==> config.mk <==
export PLATFORM = asap7
export DESIGN_NAME = block_transfer_seq
export DESIGN_NICKNAME = d
export VERILOG_FILES = /design/src/rtl/multi_cycle_pkg.sv /design/src/rtl/lowest_set8.sv /design/src/rtl/block_transfer_seq.sv
export SDC_FILE = /design/constraint.sdc
export NUM_CORES = 1
export LEC_CHECK = 0
export BUFFER_PORTS_ARGS = -buffer_cell BUFx2_ASAP7_75t_R
export CAP_MARGIN = 30
export CORE_MARGIN = 3
export CORE_UTILIZATION = 49
export CORNER = WC
export CTS_CLUSTER_SIZE = 10
export DETAILED_ROUTE_END_ITERATION = 8
export PLACE_DENSITY = 0.82
export SLEW_MARGIN = 10
export SYNTH_ARGS = -nofsm -noshare
export SYNTH_HDL_FRONTEND = slang
export SYNTH_SLANG_ARGS = --single-unit
==> constraint.sdc <==
# times in ps, capacitances in fF
create_clock -name clk -period 400 [get_ports clk]
set_clock_uncertainty 10 [all_clocks]
set_input_delay 80 -clock clk [delete_from_list [all_inputs] [get_ports clk]]
set_output_delay 80 -clock clk [all_outputs]
set_load 1 [all_outputs]
==> src/rtl/multi_cycle_pkg.sv <==
// Shared definitions for the multi-cycle sequencers: FSM state encoding,
// register-index width and small mask helpers.
package multi_cycle_pkg;

    localparam int unsigned REG_IDX_W = 3;

    typedef enum logic [2:0] {
        ST_IDLE    = 3'd0,
        ST_ACCESS  = 3'd1,
        ST_RFWRITE = 3'd2,
        ST_BASEWB  = 3'd3,
        ST_DONE    = 3'd4
    } state_e;

    function automatic logic [7:0] clear_bit(input logic [7:0] mask,
                                             input logic [REG_IDX_W-1:0] idx);
        clear_bit = mask & ~(8'b1 << idx);
    endfunction

endpackage

==> src/rtl/lowest_set8.sv <==
// Priority encoder: index of the lowest set bit of an 8-bit mask, plus a
// flag that is high when any bit is set.
module lowest_set8
    import multi_cycle_pkg::*;
(
    input  logic [7:0]           mask,
    output logic [REG_IDX_W-1:0] idx,
    output logic                 valid
);

    logic found;

    always_comb begin
        idx   = '0;
        found = 1'b0;
        for (int unsigned i = 0; i < 8; i++) begin
            if (mask[i] && !found) begin
                idx   = REG_IDX_W'(i);
                found = 1'b1;
            end
        end
        valid = found;
    end

endmodule

==> src/rtl/block_transfer_seq.sv <==
// Load/store-multiple sequencer: walks a register list in ascending order,
// one memory access per selected register, with optional base writeback.
module block_transfer_seq
    import multi_cycle_pkg::*;
#(
    parameter int W = 8
) (
    input  logic                 clk,
    input  logic                 reset,
    input  logic                 start,
    input  logic                 is_load,
    input  logic [7:0]           reg_list,
    input  logic [W-1:0]         base_addr,
    input  logic                 writeback,
    input  logic [2:0]           base_reg,
    output logic [2:0]           rf_adr_src,
    input  logic [W-1:0]         rf_data_rd,
    output logic [2:0]           rf_adr_dst,
    output logic [W-1:0]         rf_data_wr,
    output logic                 rf_write_enable,
    output logic                 mem_req,
    output logic                 mem_we,
    output logic [W-1:0]         mem_addr,
    output logic [W-1:0]         mem_wdata,
    input  logic                 mem_ack,
    input  logic [W-1:0]         mem_rdata,
    output logic                 busy,
    output logic                 done
);

    state_e                 state_q, state_d;
    logic [7:0]             mask_q, mask_d;
    logic [W-1:0]           addr_q, addr_d;
    logic [W-1:0]           data_q, data_d;
    logic                   is_load_q, is_load_d;
    logic                   writeback_q, writeback_d;
    logic [2:0]             base_reg_q, base_reg_d;

    logic [REG_IDX_W-1:0]   cur_idx;
    logic                   cur_valid;
    logic [7:0]             mask_next;
    state_e                 after_access;

    lowest_set8 u_lowest (
        .mask  (mask_q),
        .idx   (cur_idx),
        .valid (cur_valid)
    );

    always_comb begin
        state_d     = state_q;
        mask_d      = mask_q;
        addr_d      = addr_q;
        data_d      = data_q;
        is_load_d   = is_load_q;
        writeback_d = writeback_q;
        base_reg_d  = base_reg_q;

        mask_next    = clear_bit(mask_q, cur_idx);
        after_access = (mask_next != '0) ? ST_ACCESS :
                       (writeback_q ? ST_BASEWB : ST_DONE);

        case (state_q)
            ST_IDLE: begin
                if (start) begin
                    mask_d      = reg_list;
                    addr_d      = base_addr;
                    is_load_d   = is_load;
                    writeback_d = writeback;
                    base_reg_d  = base_reg;
                    state_d     = (reg_list != '0) ? ST_ACCESS :
                                  (writeback ? ST_BASEWB : ST_DONE);
                end
            end
            ST_ACCESS: begin
                if (mem_ack) begin
                    if (is_load_q) begin
                        data_d  = mem_rdata;
                        state_d = ST_RFWRITE;
                    end else begin
                        mask_d  = mask_next;
                        addr_d  = addr_q + W'(1);
                        state_d = after_access;
                    end
                end
            end
            ST_RFWRITE: begin
                mask_d  = mask_next;
                addr_d  = addr_q + W'(1);
                state_d = after_access;
            end
            ST_BASEWB: state_d = ST_DONE;
            ST_DONE:   state_d = ST_IDLE;
            default:   state_d = ST_IDLE;
        endcase
    end

    always_ff @(posedge clk) begin
        if (reset) begin
            state_q     <= ST_IDLE;
            mask_q      <= '0;
            addr_q      <= '0;
            data_q      <= '0;
            is_load_q   <= 1'b0;
            writeback_q <= 1'b0;
            base_reg_q  <= '0;
        end else begin
            state_q     <= state_d;
            mask_q      <= mask_d;
            addr_q      <= addr_d;
            data_q      <= data_d;
            is_load_q   <= is_load_d;
            writeback_q <= writeback_d;
            base_reg_q  <= base_reg_d;
        end
    end

    // Strobes are masked by reset so a transfer aborted mid-cycle never
    // commits a register write or issues a request in that cycle.
    always_comb begin
        mem_req         = (state_q == ST_ACCESS) && cur_valid && !reset;
        mem_we          = mem_req && !is_load_q;
        mem_addr        = (state_q == ST_ACCESS) ? addr_q : '0;
        mem_wdata       = (state_q == ST_ACCESS) ? rf_data_rd : '0;
        rf_adr_src      = (state_q == ST_ACCESS) ? cur_idx : '0;
        rf_write_enable = ((state_q == ST_RFWRITE) || (state_q == ST_BASEWB)) && !reset;
        rf_adr_dst      = '0;
        rf_data_wr      = '0;
        if (state_q == ST_RFWRITE) begin
            rf_adr_dst = cur_idx;
            rf_data_wr = data_q;
        end else if (state_q == ST_BASEWB) begin
            rf_adr_dst = base_reg_q;
            rf_data_wr = addr_q;
        end
        busy = (state_q != ST_IDLE);
        done = (state_q == ST_DONE);
    end

endmodule

==> results of run 1 <==
## worst reg2reg max path, delay by kind of cell, from the launching register on
family / cells / stage delay (ps)
flip-flops: 1 / 100
buffers and inverters: 3 / 98
AND/OR/NAND/NOR: 1 / 67
XOR/XNOR: 1 / 55
AO/OA/AOI/OAI: 2 / 99
## where the power goes
part,internal (mW),switching [mW]
clock network,0.0299,0.0265
registers,0.0928,0.0107
logic,0.102,0.0908
total,0.225,0.128
## metal layers
layer / global-route usage [%] / vias to the layer above / wire length (um)
M3: 11.1 / 302 / 508
M1: - / 1239 / -
M7: 0 / - / 0
M6: 0 / 0 / 0
M2: 11.5 / 1689 / 330
M4: 2.93 / 76 / 162
M5: 2.62 / 2 / 83
## cells by family (layout without fill, tap and decap cells)
group | Yosys count | count (layout) | synth area share (%)
buffers and inverters | 66 | 171 | 13.9
AND/OR/NAND/NOR | 100 | 100 | 26.7
flip-flops | 32 | 32 | 26.8
adder cells (fa/ha/maj) | 2 | 2 | 0.754
AO/OA/AOI/OAI | 88 | 88 | 30.9
XOR/XNOR | 2 | 2 | 0.922
## synth_stat cells (10+ instances only)
master and count:
DFFHQNx1 32, BUFx2 27, OA211x2 21, OR3x1 13, INVx1 22, AND2x2 11, AO32x1 10, OAI22x1 11
AO21x1 14, AND3x1 26, NAND2x1 25
## path summary, 6_finish.rpt
path,start,endpoint,slack [ps],cells past startpoint
worst max register to register,state_q[0]$_SDFFE_PP0P_,addr_q[4]$_SDFFE_PP0P_,-49,7
worst min register to register,addr_q[0]$_SDFFE_PP0P_,addr_q[0]$_SDFFE_PP0P_,114,2
worst max-delay path,state_q[2]$_SDFFE_PP0P_,busy,-69,4
worst min-delay path,reset,addr_q[0]$_SDFFE_PP0P_,14,2
## cell type report
class / instances / share of cell area, %
clock buffer: 8 / 1.92
inverter: 24 / 2.45
multi-input combinational: 192 / 45.3
sequential: 32 / 20.1
tap: 60 / 3.78
timing repair buffer: 139 / 26.4
## flip-flops by register name (all words and copies together), names as in the netlist
| register | flops |
|---|---|
| addr_q | 8 |
| base_reg_q | 3 |
| data_q | 8 |
| is_load_q | 1 |
| mask_q | 8 |
| state_q | 3 |
| writeback_q | 1 |
## repair_timing
action / CTS / global route
cloned: 2 / 2
pin swaps: 10 / 25
hold endpoints to repair: 0 / 0
gates resized for setup: 27 / 50
setup endpoints to repair: 35 / 58
setup buffers: 17 / 15
==> results.yml, run 1 <==
synth:
  synth_ff_type: "DFFHQNx1"
  synthCells: 290
  ys_warn_count: 1
  yosysUniqueCellTypes: 37
  yosysSeqAreaShare_pct: 26.8
  synth_area_sq_um: 34.8
  synth.top_cell.area_share_pct: 26.8
  avgSynthCellArea_sq_um: 0.120
  async_flop_share_pct: 0
  synth-seq-cells: 32
  yosysTopAreaCell: "DFFHQNx1"
  netlist_top_cells_area: "DFFHQNx1 (27%), OA211x2 (7.0%), AND3x1 (6.5%), NAND2x1 (6.3%), BUFx2 (5.7%)"
  syn-num-nets: 331
worst_setup_path:
  crit_family: "buffers and inverters"
  max_stage_delay_ps: 113
  crit_fanout: 11
  crit_type: "flop to output pin"
  start_kind: "flop"
  required_ps: 310
  slowest_stage: "DFFHQNx1"
  arrival_ps: 379
  worst_setup_path_end_kind: "output pin"
  critical_path.cell_chain: "BUFx3, AND3x1, INVx2, BUFx2"
  path_buf_inv: 3
routing:
  via_per_inst: 7.27
  wirelength_um: 1080
  ant_nets: 0
  drt-initial-drc-count: 64
  first_pass_iters: 4
  drc: 0
  vias: 3308
  drt-wirelength-per-cell_um: 2.38
sta:
  finalHoldViolations: 0
  setup-tns-final_ps: -2005
  maxSlewViolCount: 0
  max_freq_mhz: 2130
  finalCriticalPeriod_ps: 469
  finalCritPeriodShare_pct: 117
  holdWs_ps: 13.6
  fin_ws_ps: -69.1
  worst_pin_slew_ps: 122
  rsz0062_at_grt: "yes"
  slew_headroom_pct: 62.0
  final-setup-viol-count: 52
floorplanning:
  floorplan.initialDensity_pct: 51.3
  die_area_sq_um: 208
  dieWidth_um: 14.4
  ios: 76
  rows: 30
  dieHeight_um: 14.4
  core_area_sq_um: 67.8
layout:
  drive_gt1_share_pct: 51.6
  design_area_sq_um: 46.3
  final_cell_mix: "BUFx2 (78), BUFx3 (48), DFFHQNx1 (32)"
  final_cells: 455
  antenna-diode-count: 0
  multi_input_area_sq_um: 21.0
  nFillCells: 345
  area_growth_syn_to_layout_pct: 33.1
  final_nets: 435
  mostFrequentLayoutCell: "BUFx2"
  seq_area_sq_um: 9.33
  fin_util_pct: 68.3
clock_network:
  clk_latency_ps: 79
  cts_tree: "done"
  clockBufferDepth: 2
  path_clk_slew_ps: 50
  cts_hold_buf: 0
  cts_buffers: 5
  clkSinkCount: 32
  cts_root_buffer: "BUFx2"
  h-tree-depth: 2
pwr:
  p_per_area_nw_per_um2: 7620
  vdd_ir_drop_max_uv: 2910
  finalPower_mw: 0.353
  leakage_nw: 660
place:
  io_buffers: 75
  dp.cells: 411
  hpwlAfterDp_um: 809
  place_ws_ps: 9.09
  dpl_cell_area_sq_um: 40.7
  place_congestion: 0.534
global_route:
  grt_pass1_vias: 2889
  grt.total_usage_pct: 5.77
  grt_pass1_wl_um: 1550
  gr-total-overflow: 0
  grt_max_degree: 17
run_status:
  status: "finished with violations"
  violations: "setup timing"
worst_hold_path:
  min_path_type: "input pin to flop"
flow_run:
  cap_violations: 0
Power figures use the tool's default switching activity.
==> run 2: changes to the inputs <==
--- a/config.mk
+++ b/config.mk
@@ -5,14 +5,15 @@
 export SDC_FILE = /design/constraint.sdc
 export NUM_CORES = 1
 export LEC_CHECK = 0
-export BUFFER_PORTS_ARGS = -buffer_cell BUFx2_ASAP7_75t_R
 export CAP_MARGIN = 30
 export CORE_MARGIN = 3
-export CORE_UTILIZATION = 49
+export CORE_UTILIZATION = 50
 export CORNER = WC
 export CTS_CLUSTER_SIZE = 10
 export DETAILED_ROUTE_END_ITERATION = 8
-export PLACE_DENSITY = 0.82
+export DONT_BUFFER_PORTS = 1
+export PLACE_DENSITY = 0.73
+export SETUP_SLACK_MARGIN = 40.0
 export SLEW_MARGIN = 10
 export SYNTH_ARGS = -nofsm -noshare
 export SYNTH_HDL_FRONTEND = slang
==> run 2 against run 1 <==
The run still ends with setup timing unresolved. Flip-flop and latch count did not move. Final area down 9.6%. Total power is 0.90% lower. Clock-buffer cell count fell by 1. Global-route usage down 0.070 points. First-iteration DRC count increased by 30%. Largest power group unchanged.
==> results.yml, run 2 (synthesis gave the netlist of run 1 again) <==
run_status:
  status: "finished with violations"
  violations: "setup timing"
routing:
  first_pass_iters: 3
  vias: 2903
  via_per_inst: 7.58
  wirelength_um: 1030
  drt-initial-drc-count: 83
  drt-wirelength-per-cell_um: 2.69
  ant_nets: 0
  drc: 0
layout:
  design_area_sq_um: 41.9
  top_regs: "addr_q: 8 flops, data_q: 8 flops, mask_q: 8 flops"
  fin_util_pct: 62.2
  nFillCells: 365
  final_cell_mix: "BUFx2 (43), DFFHQNx1 (31), OA211x2 (21)"
  area_growth_syn_to_layout_pct: 20.3
  mostFrequentLayoutCell: "BUFx2"
  drive_gt1_share_pct: 47.4
  final_cells: 383
  multi_input_area_sq_um: 22.4
  final_nets: 363
  antenna-diode-count: 0
  seq_area_sq_um: 9.35
global_route:
  grt.total_usage_pct: 5.70
  grt_pass1_vias: 2635
  grt_max_degree: 21
  gr-total-overflow: 0
  grt_pass1_wl_um: 1490
place:
  io_buffers: 0
  dpl_cell_area_sq_um: 35.0
  place_congestion: 0.538
  hpwlAfterDp_um: 774
  dp.cells: 332
clock_network:
  h-tree-depth: 2
  clockBufferDepth: 2
  cts_tree: "done"
  clk_latency_ps: 81
  cts_buffers: 5
  clkSinkCount: 32
  path_clk_slew_ps: 57
  cts_root_buffer: "BUFx2"
worst_hold_path:
  min_path_type: "input pin to flop"
  worstHoldStart: "mem_rdata[5]"
worst_setup_path:
  required_ps: 310
  max_stage_delay_ps: 106
  reg2reg_to: "addr_q[4]$_SDFFE_PP0P_"
  reg2reg_depth: 6
  crit_type: "flop to output pin"
  worst_setup_path_end_kind: "output pin"
  crit_start: "state_q[1]$_SDFFE_PP0P_"
  start_kind: "flop"
  arrival_ps: 363
  cp-endpoint: "rf_adr_dst[2]"
  slowest_stage: "DFFHQNx1"
  crit_fanout: 6
  rr_startpoint: "state_q[1]$_SDFFE_PP0P_"
  critical_path.cell_chain: "BUFx3, OR3x1, BUFx6f, OAI22x1"
  ff2ff_setup_slack_ps: -25
sta:
  finalCriticalPeriod_ps: 453
  final-setup-viol-count: 48
  fin_ws_ps: -53.3
  setup-tns-final_ps: -1532
  rsz0062_at_grt: "yes"
  slew_headroom_pct: 69.0
  finalHoldViolations: 0
  worst_pin_slew_ps: 99.2
  finalCritPeriodShare_pct: 113
  max_freq_mhz: 2210
  maxSlewViolCount: 0
floorplanning:
  rows: 30
  dieWidth_um: 14.3
  floorplan.initialDensity_pct: 51.7
  ios: 76
  dieHeight_um: 14.3
  die_area_sq_um: 206
  core_area_sq_um: 67.4
pwr:
  clkPwrFrac_pct: 19.2
  p_per_area_nw_per_um2: 8360
  pwr-share-comb_pct: 50.8
  vdd_ir_drop_max_uv: 2630
  switching_share_pct: 36.1
  pwr-share-seq_pct: 29.9
  p_sw_mw: 0.126
  p_int_mw: 0.223
  finalPower_mw: 0.350
  leakage_nw: 547
flow_run:
  cap_violations: 0
run 2: how the worst min path moves through the flow:
stage	slack (ps)	endpoint	depth (start not counted)
after floorplan	85	mask_q[1]$_SDFFE_PP0P_	2
after global placement	65	mask_q[5]$_SDFFE_PP0P_	1
after detailed placement	65	mask_q[5]$_SDFFE_PP0P_	1
after CTS	6	base_reg_q[0]$_SDFFE_PP0P_	1
after global routing	0.07	data_q[1]$_SDFFE_PP0P_	1
final	6	data_q[5]$_SDFFE_PP0P_	1
run 2: critical path, delay by kind of cell, from the launching register on:
family	cells	cell delay, ps
flip-flops	1	106
AO/OA/AOI/OAI	1	26
buffers and inverters	2	85
AND/OR/NAND/NOR	1	63
run 2: per-stage QoR:
stage                     worst slack, ps  hold slack (ps)
final                               -53.3             6.39
after floorplan                      3.73             84.7
after global routing                -66.8           0.0678
after CTS                           -51.4             6.24
after detailed placement             9.85             64.8
after global placement               10.3             64.7
run 2: power groups by stage:
stage / registers (mW) / logic (mW) / clock network (mW)
after CTS: 0.104 / 0.169 / 0.0670
after detailed placement: 0.109 / 0.138 / 0
after global placement: 0.109 / 0.137 / 0
after global routing: 0.106 / 0.185 / 0.0700
after floorplan: 0.107 / 0.132 / 0
final: 0.105 / 0.178 / 0.0674
run 2: final cells by class:
| class | count | area share, % |
|---|---|---|
| multi-input combinational | 192 | 53.6 |
| sequential | 32 | 22.3 |
| timing repair buffer | 67 | 14.6 |
| tap | 60 | 4.18 |
| inverter | 24 | 2.79 |
| clock buffer | 7 | 2.40 |
| clock inverter | 1 | 0.174 |
run 2: timing repair:
| action | CTS | global route |
|---|---|---|
| hold buffers | 6 | 1 |
| setup endpoints to repair | 67 | 67 |
| hold endpoints to repair | 8 | 1 |
| pin swaps | 34 | 13 |
| cloned | 2 | 1 |
| gates resized for setup | 46 | 13 |
| setup buffers | 24 | 9 |
run 2: metal layers:
| layer | up-vias | wire [um] | GRT usage [%] |
|---|---|---|---|
| M2 | 1541 | 368 | 11.7 |
| M5 | 0 | 73 | 2.82 |
| M6 | 0 | 0 | 0 |
| M4 | 46 | 145 | 3.54 |
| M1 | 1095 | - | - |
| M3 | 221 | 444 | 10.0 |
| M7 | - | 0 | 0 |
==> run 3: changes to the inputs <==
--- a/config.mk
+++ b/config.mk
@@ -5,6 +5,7 @@
 export SDC_FILE = /design/constraint.sdc
 export NUM_CORES = 1
 export LEC_CHECK = 0
+export ABC_AREA = 1
 export CAP_MARGIN = 30
 export CORE_MARGIN = 3
 export CORE_UTILIZATION = 50
==> run 3 against run 2 <==
The flow still finishes with violations (setup timing). Via count shrank 2.6%. Final cell count up 14%. Synthesized cell count grew 12%. Worst hold slack better by 4.5 ps. Critical path depth increased by 2. Clock-buffer cell count did not move. Non-clock buffer count increased by 10. Die area rose by 2.5%. Global-route usage shrank 0.13 points. Setup slack got worse by 7.9 ps. Final area grew 12%. Highest routed layer unchanged.
==> results.yml, run 3 <==
pwr:
  vdd_ir_drop_max_uv: 4770
  finalPower_mw: 0.766
  p_per_area_nw_per_um2: 16300
  leakage_nw: 632
sta:
  maxSlewViolCount: 0
  finalHoldViolations: 0
  worst_pin_slew_ps: 106
  max_freq_mhz: 2170
  final-setup-viol-count: 53
  finalCritPeriodShare_pct: 115
  slew_headroom_pct: 66.9
  finalCriticalPeriod_ps: 461
  rsz0062_at_grt: "yes"
  fin_ws_ps: -61.2
synth:
  synthCells: 325
  ys_warn_count: 1
  netlist_top_cells_area: "DFFHQNx1 (26%), NAND2x1 (10%), AOI21x1 (7.4%), AND2x2 (6.0%), INVx1 (6.0%)"
  syn-num-nets: 366
  yosysUniqueCellTypes: 30
  synth_area_sq_um: 36.3
  synth-seq-cells: 32
  avgSynthCellArea_sq_um: 0.112
  async_flop_share_pct: 0
  yosys-top-cells-count: "INVx1 (50), NAND2x1 (43), DFFHQNx1 (32)"
  yosysSeqAreaShare_pct: 25.7
  synth_ff_type: "DFFHQNx1"
  synth.top_cell.area_share_pct: 25.7
  yosysTopAreaCell: "DFFHQNx1"
  yosysMostFrequentCell: "INVx1"
worst_setup_path:
  start_kind: "flop"
  crit_type: "flop to output pin"
  crit_fanout: 5
  arrival_ps: 371
  worst_setup_path_end_kind: "output pin"
  reg2reg_depth: 9
  required_ps: 310
layout:
  mostFrequentLayoutCell: "INVx1"
  final_cells: 435
  final_cell_mix: "INVx1 (45), BUFx2 (36), NAND2x1 (33)"
  area_growth_syn_to_layout_pct: 29.2
  final_nets: 416
  drive_gt1_share_pct: 45.9
  fin_util_pct: 68.3
  antenna-diode-count: 0
  top_regs: "addr_q: 8 flops, data_q: 8 flops, mask_q: 8 flops"
routing:
  wirelength_um: 994
  first_pass_iters: 4
  drt-initial-drc-count: 58
  ant_nets: 0
  via_per_inst: 6.50
  drc: 0
  drt-wirelength-per-cell_um: 2.29
  vias: 2827
clock_network:
  h-tree-depth: 2
  clkSinkCount: 32
  clk_latency_ps: 77
  cts_root_buffer: "BUFx2"
  clockBufferDepth: 2
  cts_buffers: 5
  path_clk_slew_ps: 48
  cts_tree: "done"
floorplanning:
  core_area_sq_um: 68.7
  ios: 76
  dieWidth_um: 14.5
  die_area_sq_um: 211
  floorplan.initialDensity_pct: 52.9
  rows: 30
  dieHeight_um: 14.5
place:
  hpwlAfterDp_um: 751
  io_buffers: 0
  place_congestion: 0.545
  dp.cells: 378
global_route:
  grt_pass1_wl_um: 1470
  grt.total_usage_pct: 5.57
  gr-total-overflow: 0
  grt_max_degree: 17
  grt_pass1_vias: 2704
flow_run:
  cap_violations: 0
run_status:
  violations: "setup timing"
  status: "finished with violations"
worst_hold_path:
  min_path_type: "input pin to flop"
  hold-path-cell-count: 1
run 3: cell count changes in the layout (fill, tap and decap cells not counted), sizes merged, moves of 4 or more:
cell,change
AND2,+13
AND3,-17
AND4,-5
AOI21,+16
BUF,+10
INV,+28
NAND2,+20
NAND3,+7
NOR2,+11
OA211,-10
OAI21,+10
OAI22,-10
OR3,-8
OR4,-4
run 3: critical path: stages (launching register included):
cell and delay, ps:
DFFHQNx1 94, NAND2x1 40, NOR2x2 35, NAND2x1 28, OR3x1 27, AND3x2 47, NOR2x1 23
run 3: area by class of cell:
cell class,count,area [sq um]
timing repair buffer,77,8.34
sequential,32,9.33
clock buffer,7,0.642
inverter,53,2.55
multi-input combinational,206,24.3
fill,360,21.8
tap,60,1.75
run 3: logic make-up (layout without fill, tap and decap cells):
group | after synthesis | in the layout | share of synthesized area, %
flops | 32 | 32 | 25.7
fa+ha+maj | 1 | 1 | 0.361
buf+inv | 87 | 137 | 14.9
xor+xnor | 2 | 2 | 0.884
simple gates | 117 | 117 | 31.9
compound gates | 86 | 86 | 26.3
run 3: worst paths after layout:
| check | from | to | slack [ps] |
|---|---|---|---|
| worst max-delay path | mask_q[0]$_SDFFE_PP0P_ | rf_adr_src[0] | -61 |
| worst min-delay path | base_reg[0] | base_reg_q[0]$_SDFFE_PP0P_ | 11 |
| worst max register to register | state_q[1]$_SDFFE_PP0P_ | mask_q[7]$_SDFFE_PP0P_ | -31 |
| worst min register to register | base_reg_q[2]$_SDFFE_PP0P_ | base_reg_q[2]$_SDFFE_PP0P_ | 94 |
run 3: where the power goes:
group	switching [mW]	internal (mW)
clock network	0.0250	0.0201
logic	0.289	0.292
registers	0.0183	0.120
run 3: routing by layer:
layer / wire length, um / up-vias / global-route usage, % / part of all wire (%)
M3: 422 / 166 / 9.88 / 42
M6: 0 / 0 / 0 / 0
M2: 339 / 1476 / 10.9 / 34
M4: 138 / 51 / 3.48 / 14
M1: - / 1134 / - / -
M7: 0 / - / 0 / 0
M5: 93 / 0 / 3.27 / 9.4
run 3: through the flow:
| step | setup slack (ps) | hold slack, ps | TNS, ps | instance area (sq um) |
|---|---|---|---|---|
| 4_1_cts | -65.3 | 1.19 | -1655 | 44.9 |
| 5_1_grt | -78.8 | 4.34 | -2495 | 46.9 |
| 3_3_place_gp | 2.98 | 64.2 | 0 | 38.0 |
| 3_5_place_dp | -4.69 | 64.5 | -11.5 | 38.0 |
| 6_report | -61.2 | 10.9 | -1730 | 46.9 |
| 2_1_floorplan | -0.0380 | 78.1 | -0.0380 | 37.5 |
run 3: what timing repair did:
action / in CTS / in global routing
hold buffers: 6 / 1
gates cloned: 5 / 2
setup buffers: 28 / 8
endpoints found under the setup margin: 57 / 66
gates resized for setup: 89 / 31
endpoints found under the hold margin: 15 / 1
pin swaps: 31 / 36
